`src/rtl/branch_predictor.sv`:
```
// Fetch-side branch predictor.
// A direct-mapped BTB holds a 2-bit direction counter per entry and is trained from resolved execute-stage outcomes.
module branch_predictor #(
  parameter int ENTRY_NUM = 16
) (
  input  logic        clk,
  input  logic        rstN,
  input  logic [31:0] fetchPc,
  output logic        predictTaken,
  output logic [31:0] predictedPc,
  input  logic        exValid,
  input  logic [31:0] exPc,
  input  logic        exIsBranch,
  input  logic        exIsBranchTaken,
  input  logic [31:0] exIrregPc,
  input  logic [31:0] exPredictedPc,
  output logic        mispredict,
  output logic [31:0] redirectPc,
  output logic [31:0] branchCount,
  output logic [31:0] mispredictCount
);
  localparam int IDX   = $clog2(ENTRY_NUM);
  localparam int TAG_W = 30 - IDX;

  logic [ENTRY_NUM-1:0]             r_valid;
  logic [ENTRY_NUM-1:0][TAG_W-1:0]  r_tag;
  logic [ENTRY_NUM-1:0][31:0]       r_target;
  logic [ENTRY_NUM-1:0][1:0]        r_ctr;
  logic [31:0]                      r_branchCount;
  logic [31:0]                      r_mispredictCount;

  logic [IDX-1:0]   w_fIdx, w_eIdx;
  logic [TAG_W-1:0] w_fTag, w_eTag;
  logic             w_fHit, w_eHit;
  logic [31:0]      w_actualNext;
  logic             w_mispredict;
  logic [1:0]       w_eCtr;

  assign w_fIdx = fetchPc[IDX+1:2];
  assign w_fTag = fetchPc[31:IDX+2];
  assign w_eIdx = exPc[IDX+1:2];
  assign w_eTag = exPc[31:IDX+2];
  assign w_fHit = r_valid[w_fIdx] && (r_tag[w_fIdx] == w_fTag);
  assign w_eHit = r_valid[w_eIdx] && (r_tag[w_eIdx] == w_eTag);
  assign w_eCtr = r_ctr[w_eIdx];

  // Lookup always sees the pre-edge table, so a same-cycle update is invisible here.
  assign predictTaken = w_fHit && r_ctr[w_fIdx][1];
  assign predictedPc  = predictTaken ? r_target[w_fIdx] : fetchPc + 32'd4;

  // A non-branch has no irregular target; its successor is simply exPc+4.
  assign w_actualNext = exIsBranch ? exIrregPc : exPc + 32'd4;
  assign w_mispredict = exValid && (w_actualNext != exPredictedPc);
  assign mispredict   = w_mispredict;
  assign redirectPc   = exValid ? w_actualNext : 32'd0;

  always_ff @(posedge clk or negedge rstN) begin
    if (!rstN) begin
      r_valid  <= '0;
      r_tag    <= '0;
      r_target <= '0;
      r_ctr    <= {ENTRY_NUM{2'b01}};
    end else if (exValid) begin
      if (exIsBranch) begin
        if (w_eHit) begin
          if (exIsBranchTaken) begin
            if (w_eCtr != 2'b11) r_ctr[w_eIdx] <= w_eCtr + 2'd1;
            r_target[w_eIdx] <= exIrregPc;
          end else if (w_eCtr != 2'b00) begin
            r_ctr[w_eIdx] <= w_eCtr - 2'd1;
          end
        end else if (exIsBranchTaken) begin
          r_valid[w_eIdx]  <= 1'b1;
          r_tag[w_eIdx]    <= w_eTag;
          r_target[w_eIdx] <= exIrregPc;
          r_ctr[w_eIdx]    <= 2'b10;
        end
      end else if (w_eHit) begin
        r_valid[w_eIdx] <= 1'b0;
      end
    end
  end

  always_ff @(posedge clk or negedge rstN) begin
    if (!rstN) begin
      r_branchCount     <= '0;
      r_mispredictCount <= '0;
    end else begin
      if (exValid && exIsBranch && (r_branchCount != 32'hFFFF_FFFF))
        r_branchCount <= r_branchCount + 32'd1;
      if (w_mispredict && (r_mispredictCount != 32'hFFFF_FFFF))
        r_mispredictCount <= r_mispredictCount + 32'd1;
    end
  end

  assign branchCount     = r_branchCount;
  assign mispredictCount = r_mispredictCount;
endmodule

```
`config.mk`:
```
export PLATFORM = asap7
export DESIGN_NAME = branch_predictor
export DESIGN_NICKNAME = d
export VERILOG_FILES = /design/src/rtl/branch_predictor.sv
export SDC_FILE = /design/constraint.sdc
export NUM_CORES = 2
export LEC_CHECK = 0
export BUFFER_PORTS_ARGS = -buffer_cell BUFx2_ASAP7_75t_R
export CORE_MARGIN = 1
export CORE_UTILIZATION = 63
export CORNER = WC
export DETAILED_ROUTE_END_ITERATION = 10
export GPL_TIMING_DRIVEN = 0
export PLACE_DENSITY = 0.89
export SLEW_MARGIN = 40
export SYNTH_ARGS = -nofsm -noshare
export SYNTH_HDL_FRONTEND = slang
export SYNTH_SLANG_ARGS = --single-unit
```
`constraint.sdc`:
```
# times in ps, capacitances in fF
create_clock -name clk -period 1430 [get_ports clk]
set_input_delay 286 -clock clk [delete_from_list [all_inputs] [get_ports clk]]
set_output_delay 286 -clock clk [all_outputs]
set_load 2 [all_outputs]
```
Word-level counts from Yosys, hierarchy flattened
Cells that the tools add are included.
Operators by class
  $add $sub $neg: 6
  $mul: 0
  div/mod/pow operators: 0
  magnitude comparators: 3
  equality and inequality tests: 8
  shifts and indexed selects: 0
  muxes and demuxes: 38
  bitwise logic cells: 7
  reduce and logical (&&, ||, !) cells: 16
Operators with widths (number)
  $bwmux W512: 1
  $bwmux W416: 1
  $mux W32: 10
  $bmux W26 S4: 2
  $bmux W32 S4: 1
  $demux W32 S4: 1
  $demux W26 S4: 1
  $mux W26: 3
  $add A32 B1 Y32 const B: 2
  $add A32 B3 Y32 const B: 2
  $bwmux W32: 2
  $mux W16: 4
  $ne A32 B32 Y1 const B: 2
  $eq A26 B26 Y1: 2
  $and A16 B16 Y16: 2
  $ne A32 B32 Y1: 1
  $not A16 Y16: 2
  $or A16 B16 Y16: 2
  $bmux W2 S4: 2
  $lt A4 B5 Y1 const B: 2
  $bmux W1 S4: 2
  $demux W2 S4: 1
  $logic_and A1 B1 Y1: 8
  $reduce_and A4 Y1: 2
  12 further kinds: 20
Storage, ports and cells
  register bits: 1040
  bits in latches: 0
  bits in writable memories: 0
  bits in read-only memories: 0
  input bits: 133
  output and inout port bits: 130
  logic and storage cells: 129
  memories: 0

Logic depth before layout (Yosys ltp)
  word-level depth: 8
  gate-level depth with buffers: 16
  gate-level depth less buffers: 10

Worst setup path after synthesis
OpenSTA, ideal clock, no wires.
  path type: input to output
  start point: input fetchPc[3]
  end point: output predictedPc[30]
  arrival: 943.4 ps
  required time: 1144.0 ps
  path slack: 200.6 ps
  cell stages on the path: 14
  path buffers: 4
  path through: BUFx2 -> BUFx2 -> BUFx2 -> NAND2x1 -> OA211x2 -> OR3x1 -> OA21x2 -> OA211x2 -> OR4x1 -> OR4x1 -> OR5x1 -> BUFx2 -> OR3x1 -> OA21x2
Between the ends
  cells in the longest elaborated chain, start to end: 6
  elaborated cells on any way between the ends: 13
  classes of those cells: add/sub (1); eq/ne (1); mux (9); reduce/logical (2)
RTL lines
  from (decl): line 8  | input logic [31:0] fetchPc,
  $bmux W26 S4: line 43  | assign w_fHit = r_valid[w_fIdx] && (r_tag[w_fIdx] == w_fTag);
  $mux W26 (not written as such): line 43
  $eq A26 B26 Y1: line 43
  $logic_and A1 B1 Y1: line 43
  $logic_and A1 B1 Y1: line 48  | assign predictTaken = w_fHit && r_ctr[w_fIdx][1];
  $mux W32 (*): line 49  | assign predictedPc = predictTaken ? r_target[w_fIdx] : fetchPc + 32'd4;
  to (decl): line 10  | output logic [31:0] predictedPc,
Every way passes the cells marked *; elsewhere a longest branch is shown, timed or not. The select of a mux whose other input is x is not followed.

Final worst setup path
  start point: input fetchPc[2]
  end point: output predictedPc[22]
The elaborated chain is that of the path after synthesis.

==> flow_summary.json <==
{
  "design.portCount": 263,
  "mostFrequentLayoutCells": "DFFASRHQNx1, TIEHIx1, AO21x1",
  "postSynthCellCount": 7352,
  "critical-path-top-cell-by-count": "BUFx4f",
  "dp_hpwl_um": 29500,
  "global_route_wire_length_before_repair_um": 53200,
  "grt_use_total_pct": 27.1,
  "rows": 144,
  "dominantRegCellSynth": "DFFASRHQNx1",
  "wl_per_cell_um": 4.39,
  "vias_after_detailed_routing": 90400,
  "cts_tree": "built",
  "finalWirelength_um": 40100,
  "synth-seq-cells": 1040,
  "cts_bufs_inserted": 57,
  "overflow": 0,
  "yosys_warnings": 1,
  "quantity_of_hold_fixing_buffers_added_after_cts": 0,
  "postSynthAreaPerCell_um2": 0.132,
  "run_status": "complete, but fails checks",
  "critical_path_required_ps": 1144,
  "drt-vias-per-instance": 9.91,
  "globalplace.congestion": 0.865,
  "post_synth_num_cell_types": 47,
  "final.hold.worst_slack_ps": 82.3,
  "worstSetupEndpointType": "primary output",
  "synth_seq_area_share_pct": 40.8,
  "slew-limit-headroom_pct": 33.1,
  "seq_area_um2": 394,
  "cts.htree.levels": 2,
  "num-fill-cells": 7315,
  "flow.area_growth_from_synthesis_pct": 11.3,
  "dp_worst_setup_slack_ps": -99.6,
  "drv_cap": 0,
  "max-clock-path-buffers": 3,
  "core_um2": 1520,
  "first_iter_violations": 4079,
  "transition_time_at_the_pin_with_the_least_slew_margin_ps": 214,
  "crit_path_cell_trace": "BUFx2 -> BUFx4f -> BUFx4f -> BUFx6f -> NAND2x1 -> OA211x2 -> OR3x1 -> AND3x1 -> NOR2x1 -> XNOR2x2 -> OR4x1 -> OR5x2 -> BUFx4f -> OR3x1 -> OA21x2 -> BUFx2",
  "m2Wirelength_um": 7660,
  "power_density_nw_per_um2": 1760,
  "clk-insertion-delay-late_ps": 180,
  "fin_nets": 8849,
  "top_layer": "M7",
  "achievable-frequency_mhz": 692,
  "floorplan.initialDensity_pct": 63.6,
  "timing.critical_path.slowest_cell_delay_ps": 111,
  "finalMaxSlewViolations": 0,
  "timing.final.hold_violations": 0,
  "die-width_um": 41.2,
  "cts.root.buffer_cell": "BUFx8",
  "wl_m4_um": 9860,
  "worst_clock_skew_ps": 28.8,
  "grt_start_max_net_pins": 48,
  "drc": 0,
  "worst-endpoint-arrival_ps": 1160,
  "timing.final.ws_setup_ps": -15.7,
  "ir_worst_vdd_mv": 1.20,
  "die_y_um": 41.2,
  "critical-path-slowest-cell": "OR5x2",
  "grt_setup_unrepaired": "false",
  "finalWorstPathRequiredPeriod_ps": 1446,
  "number_of_search_and_repair_iterations_in_the_first_detailed_routing_pass": 8,
  "critPathKind": "in -> out",
  "ant_nets": 0,
  "worstHoldPathType": "reg -> reg",
  "synth.cell_area_um2": 967,
  "critical_path.max_fanout": 10,
  "min_period_over_period_pct": 101,
  "grt_pass1_vias": 75000,
  "setup_viol_count_final": 22,
  "multi_input_area_um2": 493,
  "fraction_of_layout_cells_with_a_size_suffix_above_1_pct": 25.4,
  "place.port_buffers": 239,
  "antenna_cells": 0,
  "dieArea_um2": 1700,
  "static_leakage_uw": 10.4,
  "clock_slew_at_reported_path_ffs_ps": 25,
  "post_cts.repair.setup_buffers": 0,
  "cts.sinks": 1040,
  "route.m3.wl_um": 16700,
  "violations": "negative setup slack",
  "synthArstFlopShare_pct": 100,
  "critPathLaunchType": "primary input"
}
==> registers in the layout (all words and copies together), names as in the netlist <==
name / cells
r_target: 512
r_tag: 416
branchCount: 32
mispredictCount: 32
r_ctr: 32
r_valid: 16
==> kinds of logic after synthesis <==
family	count (synthesis)	synth area share (%)
simple gates	2671	25.2
compound gates	2171	23.4
buf+inv	1329	8.35
flops	1040	40.8
xor+xnor	139	2.31
fa+ha+maj	1	0.0211
other cells	1	0.00452
==> cell usage after synthesis, drive strengths merged (3+ instances only) <==
library cell     n  area, µm²
AO211            3      0.700
OR5             26       3.03
OA211          565       65.9
AND5            55       6.42
AND2           208       18.3
OR3            296       25.9
NAND3           42       6.74
XNOR2          102       16.4
DFFASRHQN     1040        394
AOI221           7       1.43
AO31             4      0.933
NOR3            15       2.41
OR4             76       7.76
OA21           106       10.8
NOR2           632       55.3
AOI21          235       27.4
OA22             3      0.437
NAND2          600       53.4
OA31             8       1.75
AO221           16       2.33
AOI211           7       1.22
AND4            79       8.06
AOI22           11       1.60
OAI21           96       11.2
AO32            21       2.45
AND3           565       49.4
BUF            701       53.2
INV            628       27.5
AO21          1030       90.1
OAI22            3      0.437
OA33            12       1.75
XOR2            37       5.93
OR2             77       6.74
AO22            40       5.29
==> cell type report <==
cell class                      instances  area share, %
Tap cell                              361          0.978
Buffer                                701           5.11
Clock buffer                           74           1.91
Tie cell                             1040           4.22
Inverter                              628           2.56
Multi-Input combinational cell       4982           45.7
Clock inverter                         31          0.367
Sequential cell                      1040           36.6
Timing Repair Buffer                  265           2.51
==> critical path: cells and delay by family <==
family                 cells  cell delay [ps]
AND/OR/NAND/NOR            7              391
buffers and inverters      6              295
AO/OA/AOI/OAI              2               95
XOR/XNOR                   1               65
==> routing by layer <==
| metal | vias to the layer above | track usage, % |
|---|---|---|
| M6 | 38 | 0.567 |
| M7 | - | 0.331 |
| M1 | 26900 | - |
| M2 | 44600 | 48.7 |
| M5 | 685 | 19.4 |
| M3 | 14500 | 48.7 |
| M4 | 3674 | 18.9 |
==> power by group <==
part	switching [µW]	total (µW)	leakage, µW	internal, µW
registers	94.5	825	2.68	728
logic	290	556	7.21	259
clock network	260	513	0.497	252
==> path summary, 6_finish.rpt <==
kind                                        startpoint                          end  slack, ps  cells after the start
min in group asynchronous                         rstN     r_target[49]$_DFFE_PN0P_        111                      1
hold / removal             branchCount[30]$_DFFE_PN0P_  branchCount[31]$_DFFE_PN0P_         82                      1
max in group asynchronous                         rstN        r_tag[32]$_DFFE_PN0P_        863                      7
hold reg to reg            branchCount[30]$_DFFE_PN0P_  branchCount[31]$_DFFE_PN0P_         82                      1
setup / recovery                            fetchPc[2]              predictedPc[22]        -16                     16
setup reg to reg                 r_tag[96]$_DFFE_PN0P_       r_tag[322]$_DFFE_PN0P_        532                     12
==> what timing repair did <==
action,CTS,global route
hold endpoints to repair,0,0
endpoints found under the setup margin,31,29
cloned,0,0
pin swaps,1,0
resized for setup,61,35
==> metrics by stage <==
| step | utilization (%) | cell area (µm²) | TNS, ps | cells | total power [µW] |
|---|---|---|---|---|---|
| global route | 70.7 | 1080 | 0 | 9122 | 1910 |
| detailed placement | 69.0 | 1050 | -2376 | 9017 | 1360 |
| floorplan | - | 1010 | 0 | 8391 | 1230 |
| global placement | 68.4 | 1040 | -2261240 | 8991 | 1380 |
| finish | 70.7 | 1080 | -191 | 9122 | 1890 |
| CTS | 70.7 | 1080 | 0 | 9122 | 1850 |
(Power assumes the default switching activity.)
